===== config.mk =====
export PLATFORM = ihp-sg13g2
export DESIGN_NAME = mem_wb_stage
export DESIGN_NICKNAME = d
export VERILOG_FILES = /design/src/rtl/mem_wb_stage_pkg.sv /design/src/rtl/mem_wb_stage_load_align.sv /design/src/rtl/mem_wb_stage.sv
export SDC_FILE = /design/constraint.sdc
export NUM_CORES = 1
export LEC_CHECK = 0
export BUFFER_PORTS_ARGS = -buffer_cell sg13g2_buf_2
export CORE_MARGIN = 22
export CORE_UTILIZATION = 45
export CTS_CLUSTER_SIZE = 5
export DETAILED_ROUTE_END_ITERATION = 7
export PLACE_DENSITY = 0.84
export SETUP_SLACK_MARGIN = 0.02
export SYNTH_ARGS = -nofsm -noshare
export SYNTH_HDL_FRONTEND = slang
export SYNTH_HIERARCHICAL = 1
export SYNTH_SLANG_ARGS = --single-unit
export TNS_END_PERCENT = 30

===== constraint.sdc =====
create_clock -name clk -period 1.54 [get_ports clk]
set_clock_uncertainty 0.05 [all_clocks]
set_input_delay 0.077 -clock clk [delete_from_list [all_inputs] [get_ports clk]]
set_output_delay 0.077 -clock clk [all_outputs]
set_load 0.01 [all_outputs]

===== src/rtl/mem_wb_stage_pkg.sv =====
`default_nettype none
// +----------------------------------------------------------------------+
// | mem_wb_stage_pkg                                                     |
// | Shared access-size and FSM state types plus store-lane helpers for   |
// | the memory-access / writeback stage.                                 |
// | Rev 1.0 - initial release                                            |
// +----------------------------------------------------------------------+
package mem_wb_stage_pkg;

  typedef enum logic [2:0] {
    BYTE = 3'b000,
    HALF = 3'b001,
    WORD = 3'b010
  } mem_size_e;

  typedef enum logic {
    IDLE     = 1'b0,
    WAIT_RSP = 1'b1
  } mem_state_e;

  // Undefined size encodings count as misaligned so they never reach the bus.
  function automatic logic access_misaligned(input logic [2:0] size, input logic [1:0] lo);
    logic bad;
    case (size)
      BYTE:    bad = 1'b0;
      HALF:    bad = lo[0];
      WORD:    bad = (lo != 2'b00);
      default: bad = 1'b1;
    endcase
    return bad;
  endfunction

  // Byte-enable pattern for a store of the given size at the given byte offset.
  function automatic logic [3:0] store_strobe(input logic [2:0] size, input logic [1:0] lo);
    logic [3:0] strb;
    case (size)
      BYTE:    strb = 4'b0001 << lo;
      HALF:    strb = lo[1] ? 4'b1100 : 4'b0011;
      WORD:    strb = 4'b1111;
      default: strb = 4'b0000;
    endcase
    return strb;
  endfunction

  // Store data replicated across all lanes so the strobes alone pick the bytes.
  function automatic logic [31:0] store_lanes(input logic [2:0] size, input logic [31:0] data);
    logic [31:0] lanes;
    case (size)
      BYTE:    lanes = {4{data[7:0]}};
      HALF:    lanes = {2{data[15:0]}};
      default: lanes = data;
    endcase
    return lanes;
  endfunction

endpackage
`default_nettype wire


===== src/rtl/mem_wb_stage_load_align.sv =====
`default_nettype none
// +----------------------------------------------------------------------+
// | mem_wb_stage_load_align                                              |
// | Extracts a byte/half/word from the returned memory word and sign- or |
// | zero-extends it to 32 bits.                                          |
// | Rev 1.0 - initial release                                            |
// +----------------------------------------------------------------------+
module mem_wb_stage_load_align (
  input  logic [1:0]  addr_lo,
  input  logic [2:0]  load_type,
  input  logic        load_unsigned,
  input  logic [31:0] word,
  output logic [31:0] result
);
  import mem_wb_stage_pkg::*;

  logic [7:0]  byte_val;
  logic [15:0] half_val;

  // Lane selection followed by extension according to the access size.
  always_comb begin
    byte_val = 8'h00;
    half_val = 16'h0000;
    result   = word;
    case (addr_lo)
      2'd0:    byte_val = word[7:0];
      2'd1:    byte_val = word[15:8];
      2'd2:    byte_val = word[23:16];
      default: byte_val = word[31:24];
    endcase
    half_val = addr_lo[1] ? word[31:16] : word[15:0];
    case (load_type)
      BYTE:    result = load_unsigned ? {24'h000000, byte_val}
                                      : {{24{byte_val[7]}}, byte_val};
      HALF:    result = load_unsigned ? {16'h0000, half_val}
                                      : {{16{half_val[15]}}, half_val};
      default: result = word;
    endcase
  end

endmodule
`default_nettype wire


===== src/rtl/mem_wb_stage.sv =====
`default_nettype none
// +----------------------------------------------------------------------+
// | mem_wb_stage                                                         |
// | Memory-access stage and MEM/WB register: issues load/store requests  |
// | on a valid/ready port, formats load data, selects and registers the  |
// | writeback value, and stalls upstream while a transaction is open.    |
// | Rev 1.0 - initial release                                            |
// +----------------------------------------------------------------------+
module mem_wb_stage #(
  parameter int unsigned TIMEOUT = 255
) (
  input  logic        clk,
  input  logic        rst,
  input  logic [31:0] alu_result_i,
  input  logic [31:0] rdata2_i,
  input  logic [31:0] pc_plus_4_i,
  input  logic [4:0]  rd_i,
  input  logic        rf_en_i,
  input  logic        mem_write_i,
  input  logic        is_load_i,
  input  logic        is_jal_i,
  input  logic        is_jalr_i,
  input  logic [2:0]  load_type_i,
  input  logic        load_unsigned_i,
  input  logic [2:0]  store_type_i,
  output logic        dmem_req_valid_o,
  input  logic        dmem_req_ready_i,
  output logic [31:0] dmem_addr_o,
  output logic        dmem_we_o,
  output logic [3:0]  dmem_wstrb_o,
  output logic [31:0] dmem_wdata_o,
  input  logic        dmem_rsp_valid_i,
  input  logic [31:0] dmem_rsp_data_i,
  output logic        stall_o,
  output logic        wb_en_o,
  output logic [4:0]  wb_rd_o,
  output logic [31:0] wb_data_o,
  output logic        misalign_o,
  output logic        bus_err_o
);
  import mem_wb_stage_pkg::*;

  localparam int CNT_W = (TIMEOUT < 2) ? 1 : $clog2(TIMEOUT + 1);
  localparam logic [CNT_W-1:0] TMO_VAL = CNT_W'(TIMEOUT);

  mem_state_e       state, state_nxt;
  logic [CNT_W-1:0] cnt, cnt_nxt;

  logic        mem_op, misaligned, aligned_op;
  logic [2:0]  acc_size;
  logic        req_valid, store_accept, rsp_hit, timeout_hit, commit, done;
  logic        wb_en_nxt;
  logic [31:0] load_val, wb_val;

  mem_wb_stage_load_align u_load_align (
    .addr_lo       (alu_result_i[1:0]),
    .load_type     (load_type_i),
    .load_unsigned (load_unsigned_i),
    .word          (dmem_rsp_data_i),
    .result        (load_val)
  );

  // Decode the access and pick the writeback source from the EX/MEM inputs.
  always_comb begin
    mem_op     = is_load_i | mem_write_i;
    acc_size   = is_load_i ? load_type_i : store_type_i;
    misaligned = mem_op & access_misaligned(acc_size, alu_result_i[1:0]);
    aligned_op = mem_op & ~misaligned;
    if (is_jal_i | is_jalr_i) begin
      wb_val = pc_plus_4_i;
    end else if (is_load_i) begin
      wb_val = load_val;
    end else begin
      wb_val = alu_result_i;
    end
  end

  // Handshake FSM: request in IDLE, wait for the load response or timeout.
  always_comb begin
    state_nxt    = state;
    cnt_nxt      = cnt;
    req_valid    = 1'b0;
    store_accept = 1'b0;
    rsp_hit      = 1'b0;
    timeout_hit  = 1'b0;
    commit       = 1'b0;
    case (state)
      IDLE: begin
        if (aligned_op) begin
          req_valid = 1'b1;
          if (dmem_req_ready_i) begin
            if (is_load_i) begin
              state_nxt = WAIT_RSP;
              cnt_nxt   = '0;
            end else begin
              store_accept = 1'b1;
              commit       = 1'b1;
            end
          end
        end else begin
          // Non-memory, bubble or dropped misaligned access retires at once.
          commit = 1'b1;
        end
      end
      WAIT_RSP: begin
        cnt_nxt = cnt + CNT_W'(1);
        // A response in the timeout cycle still counts as a good load.
        if (dmem_rsp_valid_i) begin
          rsp_hit   = 1'b1;
          commit    = 1'b1;
          state_nxt = IDLE;
        end else if ((TIMEOUT != 0) && (cnt == TMO_VAL)) begin
          timeout_hit = 1'b1;
          commit      = 1'b1;
          state_nxt   = IDLE;
        end
      end
      default: state_nxt = IDLE;
    endcase
  end

  // Bus-facing outputs; valid and stall are forced low while reset is held.
  always_comb begin
    done             = store_accept | rsp_hit | timeout_hit;
    dmem_req_valid_o = rst & req_valid;
    stall_o          = rst & aligned_op & ~done;
    dmem_addr_o      = {alu_result_i[31:2], 2'b00};
    dmem_we_o        = mem_write_i & ~is_load_i;
    dmem_wstrb_o     = dmem_we_o ? store_strobe(store_type_i, alu_result_i[1:0]) : 4'b0000;
    dmem_wdata_o     = store_lanes(store_type_i, rdata2_i);
    wb_en_nxt        = commit & rf_en_i & (rd_i != 5'd0) & ~misaligned & ~timeout_hit;
  end

  // State, timeout counter and the MEM/WB register.
  always_ff @(posedge clk or negedge rst) begin
    if (!rst) begin
      state      <= IDLE;
      cnt        <= '0;
      wb_en_o    <= 1'b0;
      wb_rd_o    <= 5'd0;
      wb_data_o  <= 32'd0;
      misalign_o <= 1'b0;
      bus_err_o  <= 1'b0;
    end else begin
      state      <= state_nxt;
      cnt        <= cnt_nxt;
      wb_en_o    <= wb_en_nxt;
      misalign_o <= (state == IDLE) & misaligned;
      bus_err_o  <= timeout_hit;
      if (commit) begin
        wb_rd_o   <= rd_i;
        wb_data_o <= wb_val;
      end
    end
  end

endmodule
`default_nettype wire


==> results of run 1 <==
metal layers:
metal   vias up  part of all wire, %  track usage, %
Metal4        2                  6.4           0.664
Metal1     2423                    -               -
Metal5        -                    0               0
Metal3      265                   45            16.9
Metal2     2288                   49            28.3
layout by cell type (no fill, tap or decap), types with 5 or more instances in the layout:
master and count:
mux2_1 61, nand3_1 14, a21oi_1 94, dlygate4sd3_1 6
inv_1 33, nor2b_1 44, buf_2 262, a22oi_1 20
and3_1 5, buf_1 69, nand2_1 19, dfrbpq_1 46
o21ai_1 44, buf_4 14, nor2_1 59
state kept, by name, summed over array words and instances, names as in the netlist:
register    flops
wb_en_o         1
wb_rd_o         5
wb_data_o      32
state           1
bus_err_o       1
cnt             8
misalign_o      1
Yosys cell counts, drive strengths merged (3+ instances only):
cell type | number | share of area (%)
and3 | 5 | 0.87
o21ai | 44 | 5.5
nand2 | 19 | 1.9
and2 | 4 | 0.50
nor3 | 5 | 0.72
buf | 75 | 9.5
a22oi | 20 | 3.0
a21oi | 94 | 12
nand3 | 14 | 1.7
dfrbpq | 49 | 33
nand2b | 3 | 0.37
or2 | 3 | 0.37
inv | 27 | 2.0
nand4 | 3 | 0.45
nor2 | 60 | 6.0
mux2 | 61 | 15
nor2b | 44 | 5.5
stage by stage:
stage / setup slack, ps / hold slack, ps
floorplan: 292 / 95.0
global placement: 126 / 180
detailed placement: 8.67 / 179
CTS: 34.0 / 20.7
global route: 1.44 / 10.1
finish: 63.1 / 34.6
cells by family after synthesis:
kind of cell / after synthesis / synth area share (%)
AND/OR/NAND/NOR: 163 / 18.9
AO/OA/AOI/OAI: 160 / 20.5
buffers and inverters: 102 / 11.5
multiplexers: 62 / 15.7
flip-flops: 49 / 32.8
XOR/XNOR: 3 / 0.595
other: 1 / 0.0992
final cells by class:
cell class                 instances  area share [%]
clock buffer                       9            1.33
timing repair buffer             342            30.9
sequential                        49            24.4
tie                                2           0.147
multi-input combinational        388            41.3
clock inverter                     7           0.387
inverter                          27            1.51
worst register-to-register path, stage by stage (launching register included):
cell and delay, ps:
dfrbpq_2 220, nand4_1 160, buf_1 110, buf_1 70, buf_1 70, buf_1 70, buf_1 70, buf_1 60
buf_1 70, buf_1 60, buf_1 60, buf_1 70, and2_1 70, o21ai_1 90, o21ai_1 60
how the worst min path moves through the flow:
stage / startpoint / endpoint / depth (start not counted)
after floorplan: dmem_rsp_valid_i / bus_err_o$_DFF_PN0_ / 1
after global placement: dmem_rsp_valid_i / bus_err_o$_DFF_PN0_ / 2
after detailed placement: dmem_rsp_valid_i / bus_err_o$_DFF_PN0_ / 2
after CTS: rst / wb_data_o[15]$_DFFE_PN0P_ / 1
after global routing: rst / wb_data_o[15]$_DFFE_PN0P_ / 1
final: rst / wb_data_o[15]$_DFFE_PN0P_ / 1
where the power goes:
part | switching [mW] | internal (mW)
sequential | 0.0862 | 1.94
clock | 0.309 | 0.230
combinational | 0.503 | 0.530
total | 0.898 | 2.70
timing repair:
item	CTS	global route
setup buffers	0	14
gates resized for setup	0	5
pin swaps	1	2
endpoints found under the hold margin	6	0
hold buffers	6	0
endpoints found under the setup margin	1	30
==> results.json, run 1 <==
{
  "status": "finished clean",
  "path_clk_slew_ps": 50,
  "routed_wl_um": 25000,
  "power_mw": 3.60,
  "cp_slowest_cell": "dfrbpq_2",
  "htree_levels": 3,
  "routed-wl-metal4_um": 1590,
  "die_x_um": 172,
  "place_congestion": 0.656,
  "max-cap-violations": 0,
  "grt_pass1_vias": 4730,
  "ff_latch_area_um2": 2410,
  "core_um2": 15900,
  "ys_seq_area_share_pct": 32.8,
  "power_density_nw_per_um2": 365,
  "fin_tns_setup_ps": 0,
  "synth_area_um2": 7320,
  "drv_fanout": 0,
  "path_buf_inv": 10,
  "critPathCapture": "cnt[4]$_DFFE_PN0P_",
  "drive_gt1_share_pct": 34.2,
  "p_leak_nw": 439,
  "synth_cell_types": 32,
  "nWellTaps": 0,
  "clockBufferDepth": 2,
  "dp.cells": 788,
  "synth_seq_cells": 49,
  "wl_metal3_um": 11200,
  "viasPerCell": 6.04,
  "port_buffers": 257,
  "worst_setup_path_start_kind": "flop",
  "slew_headroom_pct": 84.8,
  "clock-sinks": 49,
  "cp_max_fo": 6,
  "critical_path_required_ps": 1610,
  "max_stage_delay_ps": 220,
  "first_iter_violations": 344,
  "reg2reg_to": "cnt[4]$_DFFE_PN0P_",
  "path_class": "flop to flop",
  "cts_made_buffers": 9,
  "rrSetupSlack_ps": 60,
  "ioPinCount": 260,
  "startpoint": "cnt[1]$_DFFE_PN0P_",
  "cp.arrival_ps": 1550,
  "grt_start_max_net_pins": 9,
  "final_util_pct": 62.1,
  "slew_violations": 0,
  "fin_crit_sh_pct": 95.9,
  "fp-row-count": 33,
  "yosys_warnings": 4,
  "tightest_slew_ps": 381,
  "diodes": 0,
  "rsz0062_at_grt": "false",
  "dp_hpwl_um": 21700,
  "multiInputGateArea_um2": 4070,
  "dr.pass1.iters": 4,
  "metal2Wirelength_um": 12200,
  "antenna_left": 0,
  "cts_tree": "done",
  "overflow": 0,
  "vias": 4978,
  "layoutNonFillerInstCount": 824,
  "die_h_um": 172,
  "fmax_ghz": 0.677,
  "grt_pass1_wl_um": 35300,
  "place_area_um2": 9470,
  "drcViolationCount": 0,
  "ir_worst_vdd_v": 0.0160,
  "ff2ff_path_depth": 14,
  "hold_viol": 0,
  "clk_latency_ps": 230,
  "synthToLayoutAreaGrowth_pct": 34.7,
  "die_area_um2": 29400,
  "synth_cells": 540,
  "crit_cells": 14,
  "nets": 968,
  "fillers": 865,
  "antenna_found_initial": 0,
  "synth-main-ff-cell": "dfrbpq_1",
  "initial_core_util_pct": 46.1,
  "grtUsageTotal_pct": 11.1,
  "finalSetupViolCount": 0,
  "hold_class": "input pin to asynchronous set/reset pin",
  "endpoint_kind": "flop",
  "r2r_start": "cnt[1]$_DFFE_PN0P_",
  "crit_top_cell": "buf_1",
  "synth_area_per_cell_um2": 13.5,
  "wl_per_cell_um": 30.3,
  "cp_top_family": "buffers and inverters",
  "crit_chain": "nand4_1 -> buf_1 -> buf_1 -> buf_1 -> buf_1 -> buf_1 -> buf_1 -> buf_1 -> buf_1 -> buf_1 -> buf_1 -> and2_1 -> o21ai_1 -> o21ai_1",
  "finalCriticalPeriod_ps": 1480,
  "root_buffer": "buf_4",
  "design_area_um2": 9850
}
(Power assumes the default switching activity.)
==> inputs of run 2 (changes only) <==
--- a/config.mk
+++ b/config.mk
@@ -6,7 +6,7 @@
 export NUM_CORES = 1
 export LEC_CHECK = 0
 export BUFFER_PORTS_ARGS = -buffer_cell sg13g2_buf_2
-export CORE_MARGIN = 22
+export CORE_MARGIN = 20
 export CORE_UTILIZATION = 45
 export CTS_CLUSTER_SIZE = 5
 export DETAILED_ROUTE_END_ITERATION = 7
==> results.json, run 2 (synthesis gave the netlist of run 1 again) <==
{
  "ioPinCount": 260,
  "clockBufferDepth": 2,
  "grt_pass1_wl_um": 34000,
  "ff_latch_area_um2": 2400,
  "nWellTaps": 0,
  "max_stage_delay_ps": 220,
  "drv_fanout": 0,
  "largestRegisters": "wb_data_o (32), cnt (8), wb_rd_o (5)",
  "die_h_um": 168,
  "synthToLayoutAreaGrowth_pct": 34.2,
  "die_area_um2": 28100,
  "regMostFlops": "wb_data_o",
  "fmax_ghz": 0.683,
  "crit_cells": 7,
  "slew_violations": 0,
  "initial_core_util_pct": 46.1,
  "port_buffers": 257,
  "endpoint_kind": "flop",
  "path_class": "flop to flop",
  "crit_chain": "nand4_1 -> o21ai_1 -> a22oi_1 -> o21ai_1 -> buf_8 -> buf_4 -> mux2_1",
  "die_x_um": 168,
  "overflow": 0,
  "finalCriticalPeriod_ps": 1460,
  "fillers": 852,
  "drive_gt1_share_pct": 34.8,
  "critical_path_required_ps": 1610,
  "final_cell_mix": "267 x buf_2, 94 x a21oi_1, 61 x mux2_1, 59 x nor2_1, 55 x buf_1",
  "antenna_left": 0,
  "drcViolationCount": 0,
  "startpoint": "cnt[2]$_DFFE_PN0P_",
  "diodes": 0,
  "htree_levels": 3,
  "core_um2": 15900,
  "cp_slowest_cell": "dfrbpq_1",
  "finalSetupViolCount": 0,
  "fp-row-count": 33,
  "viasPerCell": 5.86,
  "power_density_nw_per_um2": 366,
  "routed_wl_um": 24100,
  "nets": 959,
  "dp_hpwl_um": 20900,
  "cp.arrival_ps": 1540,
  "grt_start_max_net_pins": 9,
  "cts_tree": "done",
  "hold_viol": 0,
  "grtUsageTotal_pct": 11.0,
  "path_clk_slew_ps": 50,
  "place_congestion": 0.642,
  "r2r_start": "cnt[2]$_DFFE_PN0P_",
  "tightest_slew_ps": 387,
  "clock-sinks": 49,
  "grt_pass1_vias": 4677,
  "dr.pass1.iters": 5,
  "fin_crit_sh_pct": 95.1,
  "p_leak_nw": 445,
  "hold-worst-slack_ps": 21.5,
  "crit_top_cell": "o21ai_1",
  "cp_top_family": "compound AO/OA/AOI/OAI gates",
  "mostFrequentLayoutCell": "buf_2",
  "vias": 4775,
  "design_area_um2": 9810,
  "place_ws_ps": 6.88,
  "multiInputGateArea_um2": 4070,
  "largest_reg_flops": 32,
  "path_buf_inv": 2,
  "status": "finished clean",
  "clk_latency_ps": 230,
  "cts_made_buffers": 9,
  "root_buffer": "buf_4",
  "fin_ws_ps": 75.7,
  "rsz0062_at_grt": "false",
  "wl_per_cell_um": 29.6,
  "hold_class": "input pin to asynchronous set/reset pin",
  "first_iter_violations": 261,
  "max-cap-violations": 0,
  "worst_setup_path_start_kind": "flop",
  "fin_tns_setup_ps": 0,
  "ff2ff_path_depth": 7,
  "ir_worst_vdd_v": 0.00441,
  "cp_max_fo": 8,
  "slew_headroom_pct": 84.6,
  "antenna_found_initial": 0,
  "place_area_um2": 9490
}
[run 2: layout make-up]
type	count	share of cell area [%]
clock buffers	9	1.33
clock inverters	7	0.388
inverters	27	1.52
multi-input cells	388	41.4
flip-flops and latches	49	24.5
tie cells	2	0.148
repair buffers	333	30.7
[run 2: power by group]
part / internal (mW) / switching (mW) / total (mW)
sequential: 1.94 / 0.0768 / 2.02
clock: 0.229 / 0.304 / 0.534
combinational: 0.536 / 0.503 / 1.04
total: 2.71 / 0.884 / 3.59
[run 2: worst paths after layout]
path | endpoint | slack (ps)
setup / recovery | wb_data_o[14]$_DFFE_PN0P_ | 80
hold / removal | wb_data_o[14]$_DFFE_PN0P_ | 20
setup reg to reg | wb_data_o[14]$_DFFE_PN0P_ | 80
hold reg to reg | wb_data_o[4]$_DFFE_PN0P_ | 270
max in group asynchronous | wb_data_o[29]$_DFFE_PN0P_ | 920
min in group clk | wb_data_o[9]$_DFFE_PN0P_ | 50
[run 2: routing by layer]
layer / GRT usage, % / vias up / wire (um)
Metal5: 0 / - / 2
Metal4: 0.779 / 2 / 1720
Metal3: 17.4 / 239 / 10900
Metal2: 27.1 / 2138 / 11500
Metal1: - / 2396 / -
[run 2: what timing repair did]
item | in CTS | in global routing
pin swaps | 0 | 3
endpoints found under the setup margin | 7 | 34
endpoints found under the hold margin | 6 | 1
setup buffers | 1 | 4
hold buffers | 6 | 1
resized for setup | 0 | 3
[run 2: metrics by stage]
step                      instances  total power [mW]  utilization [%]
after floorplan                 541              2.57                -
after global placement          787              3.02             59.8
after detailed placement        787              3.05             59.8
after CTS                       810              3.59             61.5
after global routing            815              3.73             61.9
final                           815              3.59             61.9
[run 2: worst reg2reg max path: stages, from the launching register on]
cell,delay (ps)
dfrbpq_1,220
nand4_1,190
o21ai_1,170
a22oi_1,110
o21ai_1,150
buf_8,160
buf_4,130
mux2_1,170
==> inputs of run 3 (changes only) <==
--- a/config.mk
+++ b/config.mk
@@ -7,10 +7,10 @@
 export LEC_CHECK = 0
 export BUFFER_PORTS_ARGS = -buffer_cell sg13g2_buf_2
 export CORE_MARGIN = 20
-export CORE_UTILIZATION = 45
+export CORE_UTILIZATION = 47
 export CTS_CLUSTER_SIZE = 5
 export DETAILED_ROUTE_END_ITERATION = 7
-export PLACE_DENSITY = 0.84
+export PLACE_DENSITY = 0.87
 export SETUP_SLACK_MARGIN = 0.02
 export SYNTH_ARGS = -nofsm -noshare
 export SYNTH_HDL_FRONTEND = slang
==> results.json, run 3 (synthesis gave the netlist of run 1 again) <==
{
  "ioPinCount": 260,
  "die_area_um2": 27100,
  "top_usage_layer": "Metal2",
  "vias": 4846,
  "largest_reg_flops": 32,
  "r2r_start": "cnt[3]$_DFFE_PN0P_",
  "tightest_slew_ps": 389,
  "worst_setup_path_start_kind": "flop",
  "slew_headroom_pct": 84.5,
  "reg2reg_to": "wb_rd_o[1]$_DFFE_PN0P_",
  "endpoint_kind": "flop",
  "rrSetupSlack_ps": 10,
  "cts_made_buffers": 9,
  "clock-sinks": 49,
  "wl_per_cell_um": 29.7,
  "root_buffer": "buf_4",
  "regMostFlops": "wb_data_o",
  "core_um2": 15000,
  "use_metal3_pct": 17.6,
  "antenna_found_initial": 0,
  "drive_gt1_share_pct": 34.8,
  "power_density_nw_per_um2": 367,
  "fmax_ghz": 0.653,
  "finalCriticalPeriod_ps": 1530,
  "overflow": 0,
  "diodes": 0,
  "first_iter_violations": 308,
  "layoutNonFillerInstCount": 813,
  "cp_max_fo": 8,
  "worstHoldStart": "rf_en_i",
  "path_clk_slew_ps": 50,
  "fp-row-count": 32,
  "place_ws_ps": 66.8,
  "nWellTaps": 0,
  "max-cap-violations": 0,
  "synthToLayoutAreaGrowth_pct": 33.7,
  "initial_core_util_pct": 48.6,
  "p_leak_nw": 390,
  "ir_worst_vdd_v": 0.00520,
  "gr-usage-metal4_pct": 0.186,
  "die_x_um": 165,
  "finalSetupViolCount": 0,
  "fillers": 802,
  "dr.pass1.iters": 4,
  "critical_path_required_ps": 1610,
  "cp.arrival_ps": 1600,
  "routed_wl_um": 24100,
  "port_buffers": 257,
  "grt_pass1_vias": 4661,
  "clockBufferDepth": 2,
  "hold_depth": 4,
  "drcViolationCount": 0,
  "grt_start_max_net_pins": 9,
  "viasPerCell": 5.96,
  "clk_latency_ps": 230,
  "fin_crit_sh_pct": 99.4,
  "cts_tree": "done",
  "ff2ff_path_depth": 7,
  "crit_chain": "nand4_1 -> o21ai_1 -> a22oi_1 -> o21ai_1 -> buf_8 -> buf_2 -> mux2_1",
  "status": "finished clean",
  "grtUsagemetal2_pct": 29.2,
  "nets": 957,
  "dp_hpwl_um": 20600,
  "fin_ws_ps": 9.61,
  "grt_pass1_wl_um": 34400,
  "hold-worst-slack_ps": 26.9,
  "crit_top_cell": "o21ai_1",
  "mostFrequentLayoutCell": "buf_2",
  "path_class": "flop to flop",
  "holdPathEnd": "wb_en_o$_DFF_PN0_",
  "slew_violations": 0,
  "hold_class": "input pin to flop",
  "hold_viol": 0,
  "antenna_left": 0,
  "place_congestion": 0.589,
  "drv_fanout": 0,
  "htree_levels": 3,
  "dp.cells": 788,
  "cp_slowest_cell": "dfrbpq_1",
  "grtUsageTotal_pct": 11.4,
  "fin_tns_setup_ps": 0,
  "final_cell_mix": "266 x buf_2, 94 x a21oi_1, 61 x mux2_1, 59 x nor2_1, 56 x buf_1",
  "largestRegisters": "wb_data_o (32), cnt (8), wb_rd_o (5)",
  "max_stage_delay_ps": 240,
  "die_h_um": 165
}
==> run 3: routing by layer <==
metal | part of all wire (%) | vias up | wire length [um]
Metal5 | 0.23 | - | 55
Metal4 | 4.5 | 15 | 1100
Metal3 | 44 | 196 | 10700
Metal2 | 51 | 2236 | 12300
Metal1 | - | 2399 | -
==> run 3: cell type report <==
cell class              count  area, um^2  share of cell area, %
flip-flops and latches     49        2400                   24.6
multi-input cells         388        4070                   41.6
clock inverters             7        38.1                  0.389
repair buffers            331        2980                   30.5
tie cells                   2        14.5                  0.148
clock buffers               9         131                   1.34
inverters                  27         149                   1.52
==> run 3: report_power, final <==
part	total (mW)	switching (mW)	internal, mW
Sequential	2.03	0.0876	1.94
Combinational	1.03	0.498	0.529
Clock	0.530	0.301	0.229
==> run 3: timing repair <==
action,in CTS,in global routing
endpoints found under the setup margin,0,33
setup buffers,0,3
gates resized for setup,0,2
hold buffers,6,0
endpoints found under the hold margin,6,0
==> run 3: how the worst max path moves through the flow <==
| stage | slack, ps | from | end |
|---|---|---|---|
| floorplan | 290 | cnt[0]$_DFFE_PN0P_ | wb_data_o[23]$_DFFE_PN0P_ |
| global placement | 160 | cnt[0]$_DFFE_PN0P_ | wb_data_o[11]$_DFFE_PN0P_ |
| detailed placement | 70 | cnt[0]$_DFFE_PN0P_ | wb_rd_o[1]$_DFFE_PN0P_ |
| CTS | 60 | cnt[0]$_DFFE_PN0P_ | wb_rd_o[1]$_DFFE_PN0P_ |
| global route | -70 | cnt[3]$_DFFE_PN0P_ | wb_rd_o[0]$_DFFE_PN0P_ |
| finish | 10 | cnt[3]$_DFFE_PN0P_ | wb_rd_o[1]$_DFFE_PN0P_ |
==> run 3: per-stage QoR <==
stage / util (%) / instance area, um^2 / power [mW]
6_report: 65.1 / 9780 / 3.59
5_1_grt: 65.1 / 9780 / 3.73
4_1_cts: 64.9 / 9760 / 3.58
3_5_place_dp: 63.1 / 9490 / 3.05
3_3_place_gp: 63.1 / 9480 / 3.02
2_1_floorplan: - / 7320 / 2.57
==> run 3: worst max-delay path, delay by kind of cell (launching register included) <==
kind            cells  cell delay [ps]
compound gates      3              440
buf+inv             2              290
mux                 1              190
flops               1              240
simple gates        1              220
